## config.mk

```make
export PLATFORM = ihp-sg13g2
export DESIGN_NAME = coin_feeder
export DESIGN_NICKNAME = d
export VERILOG_FILES = /design/src/rtl/coin_feeder.sv
export SDC_FILE = /design/constraint.sdc
export NUM_CORES = 1
export LEC_CHECK = 0
export BUFFER_PORTS_ARGS = -buffer_cell sg13g2_buf_2
export CAP_MARGIN = 40
export CORE_UTILIZATION = 50
export CTS_CLUSTER_DIAMETER = 100
export DETAILED_ROUTE_END_ITERATION = 10
export PLACE_DENSITY = 0.92
export SETUP_SLACK_MARGIN = 0.2
export SYNTH_ARGS = -nofsm -noshare
export SYNTH_HDL_FRONTEND = slang
export SYNTH_SLANG_ARGS = --single-unit
```

## constraint.sdc

```tcl
create_clock -name clk -period 1.28 [get_ports clk]
set_input_delay 0.256 -clock clk [delete_from_list [all_inputs] [get_ports clk]]
set_output_delay 0.256 -clock clk [all_outputs]
set_load 0.005 [all_outputs]
```

## src/rtl/coin_feeder.sv

```systemverilog
// rtl/coin_feeder.sv - vending machine coin initiator; COIN_FEEDER_STATS_EN enables outcome counters
module coin_feeder #(
  parameter int AMT_W   = 4,
  parameter int GAP     = 1,
  parameter int TIMEOUT = 16
) (
  input  logic             clk,
  input  logic             rst,
  input  logic             req_valid,
  output logic             req_ready,
  input  logic [AMT_W-1:0] req_amount,
  input  logic             req_pref_one,
  output logic             half,
  output logic             one,
  input  logic             drink,
  input  logic             change,
  output logic             busy,
  output logic             done,
  output logic             done_ok,
  output logic             done_change,
  output logic [AMT_W-1:0] done_left,
  output logic [15:0]      vend_count,
  output logic [15:0]      timeout_count
);

  localparam int GW = (GAP > 1) ? $clog2(GAP) : 1;
  localparam int TW = (TIMEOUT > 1) ? $clog2(TIMEOUT) : 1;

  typedef enum logic [2:0] {
    IDLE,
    INSERT,
    GAPS,
    WAIT_VEND,
    DONE
  } state_t;

  state_t           state, state_n;
  logic [AMT_W-1:0] remaining;
  logic             pref;
  logic             seen_drink, seen_change;
  logic [GW-1:0]    gap_cnt;
  logic [TW-1:0]    wait_cnt;
  logic             held_ok, held_change;
  logic [AMT_W-1:0] held_left;
  logic             drink_any;
  logic             observing;

  assign drink_any = seen_drink | drink;
  assign observing = (state == INSERT) || (state == GAPS) || (state == WAIT_VEND);

  // Coin choice depends only on registered state, so each pulse is exactly one INSERT cycle.
  assign one  = (state == INSERT) && pref && (remaining >= AMT_W'(2));
  assign half = (state == INSERT) && (remaining != '0) && !one;

  assign req_ready   = (state == IDLE);
  assign busy        = (state != IDLE);
  assign done        = (state == DONE);
  assign done_ok     = done ? seen_drink  : held_ok;
  assign done_change = done ? seen_change : held_change;
  assign done_left   = done ? remaining   : held_left;

  always_comb begin
    state_n = state;
    case (state)
      IDLE:      if (req_valid) state_n = INSERT;
      INSERT:    state_n = (remaining == '0) ? WAIT_VEND : GAPS;
      GAPS: begin
        // A vend seen during the gap stops further coins but the gap still runs out.
        if (gap_cnt == GW'(GAP - 1))
          state_n = ((remaining != '0) && !drink_any) ? INSERT : WAIT_VEND;
      end
      WAIT_VEND: if (drink_any || (wait_cnt == TW'(TIMEOUT - 1))) state_n = DONE;
      DONE:      state_n = IDLE;
      default:   state_n = IDLE;
    endcase
  end

  always_ff @(posedge clk) begin
    if (rst) begin
      state       <= IDLE;
      remaining   <= '0;
      pref        <= 1'b0;
      seen_drink  <= 1'b0;
      seen_change <= 1'b0;
      gap_cnt     <= '0;
      wait_cnt    <= '0;
      held_ok     <= 1'b0;
      held_change <= 1'b0;
      held_left   <= '0;
    end else begin
      state    <= state_n;
      gap_cnt  <= (state == GAPS) ? gap_cnt + GW'(1) : '0;
      wait_cnt <= (state == WAIT_VEND) ? wait_cnt + TW'(1) : '0;
      if (observing) begin
        seen_drink  <= seen_drink | drink;
        seen_change <= seen_change | change;
      end
      case (state)
        IDLE: begin
          if (req_valid) begin
            remaining   <= req_amount;
            pref        <= req_pref_one;
            seen_drink  <= 1'b0;
            seen_change <= 1'b0;
          end
        end
        INSERT: begin
          if (one)       remaining <= remaining - AMT_W'(2);
          else if (half) remaining <= remaining - AMT_W'(1);
        end
        DONE: begin
          held_ok     <= seen_drink;
          held_change <= seen_change;
          held_left   <= remaining;
        end
        default: ;
      endcase
    end
  end

`ifdef COIN_FEEDER_STATS_EN
  logic [15:0] vend_q, timeout_q;

  always_ff @(posedge clk) begin
    if (rst) begin
      vend_q    <= '0;
      timeout_q <= '0;
    end else if (state == DONE) begin
      if (seen_drink) begin
        if (vend_q != 16'hFFFF) vend_q <= vend_q + 16'd1;
      end else begin
        if (timeout_q != 16'hFFFF) timeout_q <= timeout_q + 16'd1;
      end
    end
  end

  assign vend_count    = vend_q;
  assign timeout_count = timeout_q;
`else
  assign vend_count    = 16'd0;
  assign timeout_count = 16'd0;
`endif

endmodule

```

### After elaboration in Yosys (flattened, before gate mapping)

Index checks and enable logic that the tools add are counted.

| storage, ports and cells | value |
|---|---|
| register bits after elaboration | 21 |
| logic and storage cells | 67 |
| input bits | 10 |
| output and inout bits | 43 |

| cells by class | value |
|---|---|
| $lt $le $gt $ge | 1 |
| reduce and logical (&&, ||, !) cells | 20 |
| bitwise logic cells | 4 |
| muxes and demuxes | 19 |
| eq/ne operators | 9 |
| add/sub/neg operators | 4 |

Operators by type and width:

| operator | number |
|---|---|
| $mux 4 | 4 |
| $pmux 3 s4 | 1 |
| $mux 1 | 9 |
| $mux 3 | 3 |
| $pmux 4 s2 | 1 |
| $eq 3x2->1 const B | 2 |
| $ne 2x2->1 const B | 3 |
| $reduce_and 3->1 | 2 |
| $logic_and 1x1->1 | 5 |
| $add 4x1->4 const B | 1 |
| $eq 4x4->1 const B | 1 |
| $ge 4x2->1 const B | 1 |
| $logic_not 4->1 | 1 |
| $reduce_bool 4->1 | 1 |
| $reduce_or 2->1 | 2 |
| $sub 4x1->4 const B | 1 |
| $sub 4x2->4 const B | 1 |
| $eq 3x1->1 const B | 1 |
| $eq 3x3->1 const B | 1 |
| $logic_not 3->1 | 1 |
| $logic_or 1x1->1 | 3 |
| $ne 3x3->1 const B | 1 |
| $reduce_bool 3->1 | 1 |
| $logic_not 1->1 | 2 |
| 6 further kinds | 8 |

### Depth between registers and ports, before layout

Gate-level depths: netlist of run 1.

| logic depth | value |
|---|---|
| depth after elaboration | 8 |
| gate-level depth with buffers | 6 |
| depth with buffers taken out | 5 |

### Worst setup path after synthesis of run 1

OpenSTA, ideal clock, no wires.

| path | value |
|---|---|
| path type | register to register |
| start point | reg state[0] |
| end point | reg remaining[0] |
| arrival | 0.801 ns |
| setup time | 0.138 ns |
| path slack | 0.340 ns |
| path buffers | 0 |
| stages on the path, launching flop included | 6 |
| clock period less this slack | 0.940 ns |
| path through | dfrbpq_1 -> nor2b_1 -> nand3_1 -> a21oi_2 -> o21ai_1 -> a221oi_1 |

| between the ends | value |
|---|---|
| word-level cells in the longest chain between the ends | 7 |
| elaborated cells on any way between the ends | 13 |
| those cells by class | eq/ne: 3; mux: 2; reduce/logical: 8 |

RTL lines:

| item | RTL line | source |
|---|---|---|
| start: declaration | 37 | `state_t state, state_n;` |
| start signal: assignment | 91 | `state <= state_n;` |
| $eq 3x1->1 | 52, 53, 98 |  |
| $logic_and 1x1->1 (2 in a row) | 52 | `assign one = (state == INSERT) && pref && (remaining >= AMT_W'(2));` |
| $logic_not 1->1 | 53 | `assign half = (state == INSERT) && (remaining != '0) && !one;` |
| $logic_and 1x1->1 | 53 |  |
| $ne 3x3->1 (no line) | -- |  |
| $reduce_and 3->1 (no line) | -- |  |
| end signal: assignment | 101 | `remaining <= req_amount;` |
| end signal: assignment | 108 | `if (one) remaining <= remaining - AMT_W'(2);` |
| end signal: assignment | 109 | `else if (half) remaining <= remaining - AMT_W'(1);` |
| end: declaration | 38 | `logic [AMT_W-1:0] remaining;` |

Parallel ways exist; a longest one is shown, timed or not.
A chain may end at the register's enable or synchronous reset.

### Worst setup path after layout of run 1

| path | value |
|---|---|
| start point | reg state[1] |
| end point | out done_left[1] |

| between the ends | value |
|---|---|
| word-level cells in the longest chain between the ends | 2 |

RTL lines:

| item | RTL line | source |
|---|---|---|
| $eq 3x3->1 | 57 | `assign done = (state == DONE);` |
| $mux 4 | -- |  |
| end: declaration | 21 | `output logic [AMT_W-1:0] done_left,` |

Every way passes these cells.

==> impl_metrics.yaml, run 1 <==
sta:
  drv_fanout: 0
  finalSetupViolations: 0
  finalSetupTns_ns: 0
  timing.final.crit_share_pct: 91.6
  rsz0062_at_grt: "yes"
  finalHoldViolations: 0
  maxSlewViolCount: 0
  fin_skew_ns: 0.00665
  worst_slew_pin_slew_ns: 0.184
  fin_crit_ns: 1.17
  relSlewSlack_pct: 92.7
  fmax_mhz: 853
floorplanning:
  dieArea_mm2: 0.0105
  core_mm2: 0.00432
  nWellTaps: 0
  die_y_um: 103
  io_pins: 53
  start_util_pct: 53.0
  rows: 17
  die_w_um: 103
drt:
  via_count: 1197
  wl_per_cell_um: 20.8
  ant_nets: 0
  routed_via_density: 4.99
  drt_iter0_markers: 83
  wl_metal3_mm: 2.07
  drc_errors: 0
  dr.pass1.iters: 4
  wl_metal2_mm: 2.69
  metal4WireLength_um: 237
  wirelength_mm: 4.99
global_routing:
  grt_first_pass_wirelength_mm: 6.58
  grt_usage_pct: 5.65
  grt_max_degree: 9
  grt-ovfl-total: 0
  grt_pass1_vias: 1126
  antenna_found_initial: 0
critical_path:
  crit_path_max_fanout: 8
  path_buf_inv: 2
  crit_path_max_incr_delay_ns: 0.22
  crit_path_cell_trace: "nor2_2 > nand2_2 > buf_8 > mux2_1 > buf_2"
  crit_path_top_delay_cell: "dfrbpq_2"
  arrival_ns: 0.92
  path_delay_family: "flip-flops"
  cp-end-kind: "output pin"
  startpoint_type: "flop"
  required_ns: 1.02
  path_class: "reg2out"
yosys:
  synth.top_cell.area_share_pct: 44.9
  synth_seq_cells: 21
  ys_seq_area_share_pct: 44.9
  syn_area_mm2: 0.00229
  synth.area.top_cells: "dfrbpq_1, buf_1, mux2_1"
  synth_area_leader_cell: "dfrbpq_1"
  synthFlopType: "dfrbpq_1"
  synth_cell_types: 30
  synth_cells: 155
  ys_warn_count: 1
  synth.avg_cell_area_um2: 14.8
run_status:
  status: "completed"
placed_design:
  dp_hpwl_mm: 3.33
  routabilityCongestion: 0.507
  port_buffers: 20
power:
  p_leak_nw: 98.9
  peakVddDrop_v: 0.0125
  power_density_mw_per_mm2: 811
finish:
  syn_to_final_growth_pct: 31.1
  final_util_pct: 69.5
  layout-drive-gt1-share_pct: 20.8
  antenna_cells: 0
  fin_nets: 249
clock_network:
  clkLatencyLatePin_ns: 0.19
  holdBufCountCts: 0
  path_clk_slew_ns: 0.07
  numCtsBuffers: 5
  htree_num_levels: 2
  clockRootBuffer: "buf_2"
  cts_tree: "built"
  cts_buffer_depth: 2
  cts_sinks: 21
flow_run:
  cap_violations: 0
worst_hold_path:
  hold_class: "in2reg"
stage by stage:
stage | area, um2 | setup slack (ns) | total power [mW] | std cells | hold slack [ns]
final | 3000 | 0.107 | 2.43 | 240 | 0.220
after CTS | 2780 | 0.137 | 2.19 | 217 | 0.215
after global placement | 2600 | 0.215 | 1.85 | 198 | 0.310
after floorplan | 2660 | 0.340 | 1.71 | 206 | 0.289
after detailed placement | 2600 | 0.203 | 1.86 | 198 | 0.313
after global routing | 3000 | 0.0413 | 2.57 | 240 | 0.212
worst paths after layout:
path	endpoint	slack, ns	cells after the start	from
max	done_left[1]	0.11	5	state[1]
max reg2reg	remaining[3]	0.16	8	state[1]
min	remaining[3]	0.22	3	req_amount[3]
min reg2reg	wait_cnt[0]	0.33	1	wait_cnt[0]
synth_stat cells (2+ instances only):
library cell,count
a22oi_1,4
nor2_1,12
dfrbpq_1,21
a21o_1,3
inv_1,6
mux2_1,5
o21ai_1,6
a21oi_1,8
nand2_1,9
nand3_1,5
buf_1,34
or4_1,2
nand3b_1,2
nor3_1,6
xnor2_1,3
nand2b_1,6
nor2b_1,9
and2_1,2
routing by layer:
metal | vias up | share of wire (%) | global-route usage (%)
Metal5 | - | 0 | 0
Metal1 | 619 | - | -
Metal4 | 0 | 4.7 | 0
Metal2 | 539 | 54 | 14.7
Metal3 | 39 | 41 | 8.73
report_power, final:
part | switching [mW] | internal (mW)
combinational | 0.515 | 0.519
sequential | 0.0933 | 1.07
clock | 0.149 | 0.0853
cells by family (layout without fill, tap and decap cells):
family / Yosys count / count (layout) / share of synthesized area, %
simple gates: 60 / 60 / 24.0
buf+inv: 41 / 75 / 14.2
compound gates: 23 / 23 / 10.4
flops: 21 / 21 / 44.9
mux: 5 / 5 / 3.96
xor+xnor: 3 / 3 / 1.90
other cells: 2 / 53 / 0.634
worst reg2reg max path, stage delays in order, from the launching register on:
cell and delay [ns]:
dfrbpq_2 0.22, nand2b_2 0.13, buf_1 0.08, buf_1 0.07, buf_2 0.08, or4_1 0.21
nand2b_1 0.10, nand3_1 0.06, a21oi_1 0.06
cell usage in the layout (no fill, tap or decap), types with 2 or more instances in the layout:
| master | synthesis | routed |
|---|---|---|
| nand3b_1 | 2 | 2 |
| dfrbpq_2 | 0 | 6 |
| tiehi | 1 | 21 |
| and2_1 | 2 | 2 |
| mux2_1 | 5 | 5 |
| inv_1 | 6 | 7 |
| buf_8 | 0 | 2 |
| nor2b_1 | 9 | 8 |
| nand2b_1 | 6 | 5 |
| a21oi_1 | 8 | 8 |
| o21ai_1 | 6 | 6 |
| nand3_1 | 5 | 5 |
| a21o_1 | 3 | 3 |
| buf_1 | 34 | 36 |
| nor2_2 | 0 | 3 |
| tielo | 1 | 32 |
| nor3_1 | 6 | 5 |
| a22oi_1 | 4 | 4 |
| or4_1 | 2 | 2 |
| xnor2_1 | 3 | 3 |
| nand2_1 | 9 | 8 |
| nor2_1 | 12 | 9 |
| nand2_2 | 1 | 2 |
| dfrbpq_1 | 21 | 15 |
| buf_2 | 0 | 27 |
| nand2b_2 | 1 | 2 |
sequential cells by signal, indices dropped and copies added, names as in the netlist:
register and cells:
held_left 4, seen_change 1, gap_cnt 1, seen_drink 1, state 3, remaining 4
wait_cnt 4, held_change 1, pref 1, held_ok 1
layout make-up:
type | count | area (um2)
timing repair buffer | 61 | 523
clock buffer | 5 | 45.4
sequential | 21 | 1040
fill | 206 | 1320
clock inverter | 3 | 16.3
tie | 53 | 385
multi-input combinational | 91 | 953
inverter | 6 | 39.9
what timing repair did:
action,CTS,global route
gates cloned,0,0
resized for setup,8,14
endpoints found under the setup margin,13,14
setup buffers,11,23
pin swaps,5,13
Power figures use the tool's default switching activity.
==> inputs of run 2 (changes only) <==
--- a/config.mk
+++ b/config.mk
@@ -8,6 +8,7 @@
 export BUFFER_PORTS_ARGS = -buffer_cell sg13g2_buf_2
 export CAP_MARGIN = 40
 export CORE_UTILIZATION = 50
+export CTS_BUF_LIST = sg13g2_buf_16
 export CTS_CLUSTER_DIAMETER = 100
 export DETAILED_ROUTE_END_ITERATION = 10
 export PLACE_DENSITY = 0.92
==> run 2 against run 1 <==
Global-route usage grew 0.14 points; clock-buffer cell count is the same; setup slack gained 0.063 ns; highest routed layer unchanged; total power grew 13%; register-to-register slack gained 0.06 ns; critical path type unchanged; flip-flop and latch count is the same; sequential power is essentially flat.
==> impl_metrics.yaml, run 2 (synthesis gave the netlist of run 1 again) <==
global_routing:
  grt_max_degree: 8
  grt_usage_pct: 5.79
  antenna_found_initial: 0
  grt_pass1_vias: 1104
  grt-ovfl-total: 0
  grt_first_pass_wirelength_mm: 6.63
sta:
  whs_ns: 0.294
  drv_fanout: 0
  timing.final.crit_share_pct: 86.7
  maxSlewViolCount: 0
  finalHoldViolations: 0
  rsz0062_at_grt: "yes"
  finalSetupTns_ns: 0
  fmax_mhz: 901
  worst_slew_pin_slew_ns: 0.163
  relSlewSlack_pct: 93.5
  fin_skew_ns: 0.00213
  fin_crit_ns: 1.11
  finalSetupViolations: 0
drt:
  via_count: 1060
  wirelength_mm: 4.31
  dr.pass1.iters: 4
  wl_per_cell_um: 19.9
  drt_iter0_markers: 83
  drc_errors: 0
  ant_nets: 0
  routed_via_density: 4.91
critical_path:
  path_class: "reg2out"
  r2r_slack_ns: 0.22
  r2r_cells: 6
  required_ns: 1.02
  cp-end-kind: "output pin"
  timing.rr.end: "remaining[0]"
  rr_startpoint: "state[1]"
  arrival_ns: 0.85
  startpoint: "state[0]"
  crit_path_max_fanout: 5
  cp-endpoint: "done_left[0]"
  startpoint_type: "flop"
worst_hold_path:
  min_path_cells: 3
  hold_class: "in2reg"
floorplanning:
  die_w_um: 103
  dieArea_mm2: 0.0105
  start_util_pct: 53.0
  core_mm2: 0.00432
  die_y_um: 103
  nWellTaps: 0
  io_pins: 53
  rows: 17
flow_run:
  cap_violations: 0
clock_network:
  numCtsBuffers: 5
  cts_buffer_depth: 2
  clockRootBuffer: "buf_16"
  cts_sinks: 21
  path_clk_slew_ns: 0.02
  holdBufCountCts: 0
  clkLatencyLatePin_ns: 0.13
  htree_num_levels: 2
  cts_tree: "built"
placed_design:
  port_buffers: 20
  dp_hpwl_mm: 3.33
  routabilityCongestion: 0.507
power:
  p_leak_nw: 103
  peakVddDrop_v: 0.00736
  power_density_mw_per_mm2: 932
finish:
  antenna_cells: 0
  layout_common_cells: "tielo, buf_2, tiehi"
  reg_top3: "held_left: 4 flops, remaining: 4 flops, wait_cnt: 4 flops"
  final_common_cell: "tielo"
  layout-drive-gt1-share_pct: 17.6
  syn_to_final_growth_pct: 28.7
  fin_nets: 225
run_status:
  status: "completed"
## run 2: cell count changes in the layout (fill, tap and decap cells not counted), sizes merged
cell,before,now
buf,66,42
## run 2: worst min path at each step
| stage | from | to | slack [ns] |
|---|---|---|---|
| global route | req_amount[3] | remaining[3] | 0.30 |
| CTS | req_amount[3] | remaining[3] | 0.28 |
| global placement | gap_cnt | gap_cnt | 0.31 |
| finish | req_pref_one | pref | 0.29 |
| floorplan | wait_cnt[0] | wait_cnt[0] | 0.29 |
| detailed placement | wait_cnt[0] | wait_cnt[0] | 0.31 |
## run 2: through the flow
stage	cells	setup slack [ns]	power, mW	area, um2	utilization, %
finish	216	0.170	2.75	2950	68.2
global route	216	0.125	2.88	2950	68.2
CTS	213	0.198	2.71	2910	67.4
detailed placement	198	0.203	1.86	2600	60.2
global placement	198	0.215	1.85	2600	60.2
floorplan	206	0.340	1.71	2660	-
## run 2: report_power, final
group	total (mW)	switching, mW	internal (mW)
Combinational	0.792	0.411	0.381
Clock	0.786	0.211	0.575
Sequential	1.17	0.0906	1.08
Total	2.75	0.712	2.03
## run 2: cell type report
cell class / instances / area, um2
fillers: 214 / 1370
clock inverters: 3 / 16.3
clock buffers: 5 / 227
tie cells: 53 / 385
flip-flops and latches: 21 / 1030
inverters: 6 / 34.5
multi-input cells: 91 / 925
repair buffers: 37 / 325
## run 2: metal layers
metal | share of wire (%) | global-route usage [%] | vias up | wire length [um]
Metal5 | 0 | 0 | - | 0
Metal4 | 2.6 | 0 | 0 | 110
Metal3 | 43 | 8.77 | 23 | 1840
Metal2 | 55 | 15.3 | 467 | 2360
Metal1 | - | - | 570 | -
## run 2: critical path, stage by stage (launching register included)
cell and delay, ns:
dfrbpq_2 0.20, nor2_2 0.09, nand2_2 0.08, buf_1 0.08, o21ai_1 0.14, buf_2 0.13
## run 2: repair_timing
item / 4_1_cts / 5_1_grt
pin swaps: 5 / 3
endpoints found under the hold margin: 0 / 0
setup buffers: 7 / 3
gates resized for setup: 5 / 3
setup endpoints to repair: 9 / 13
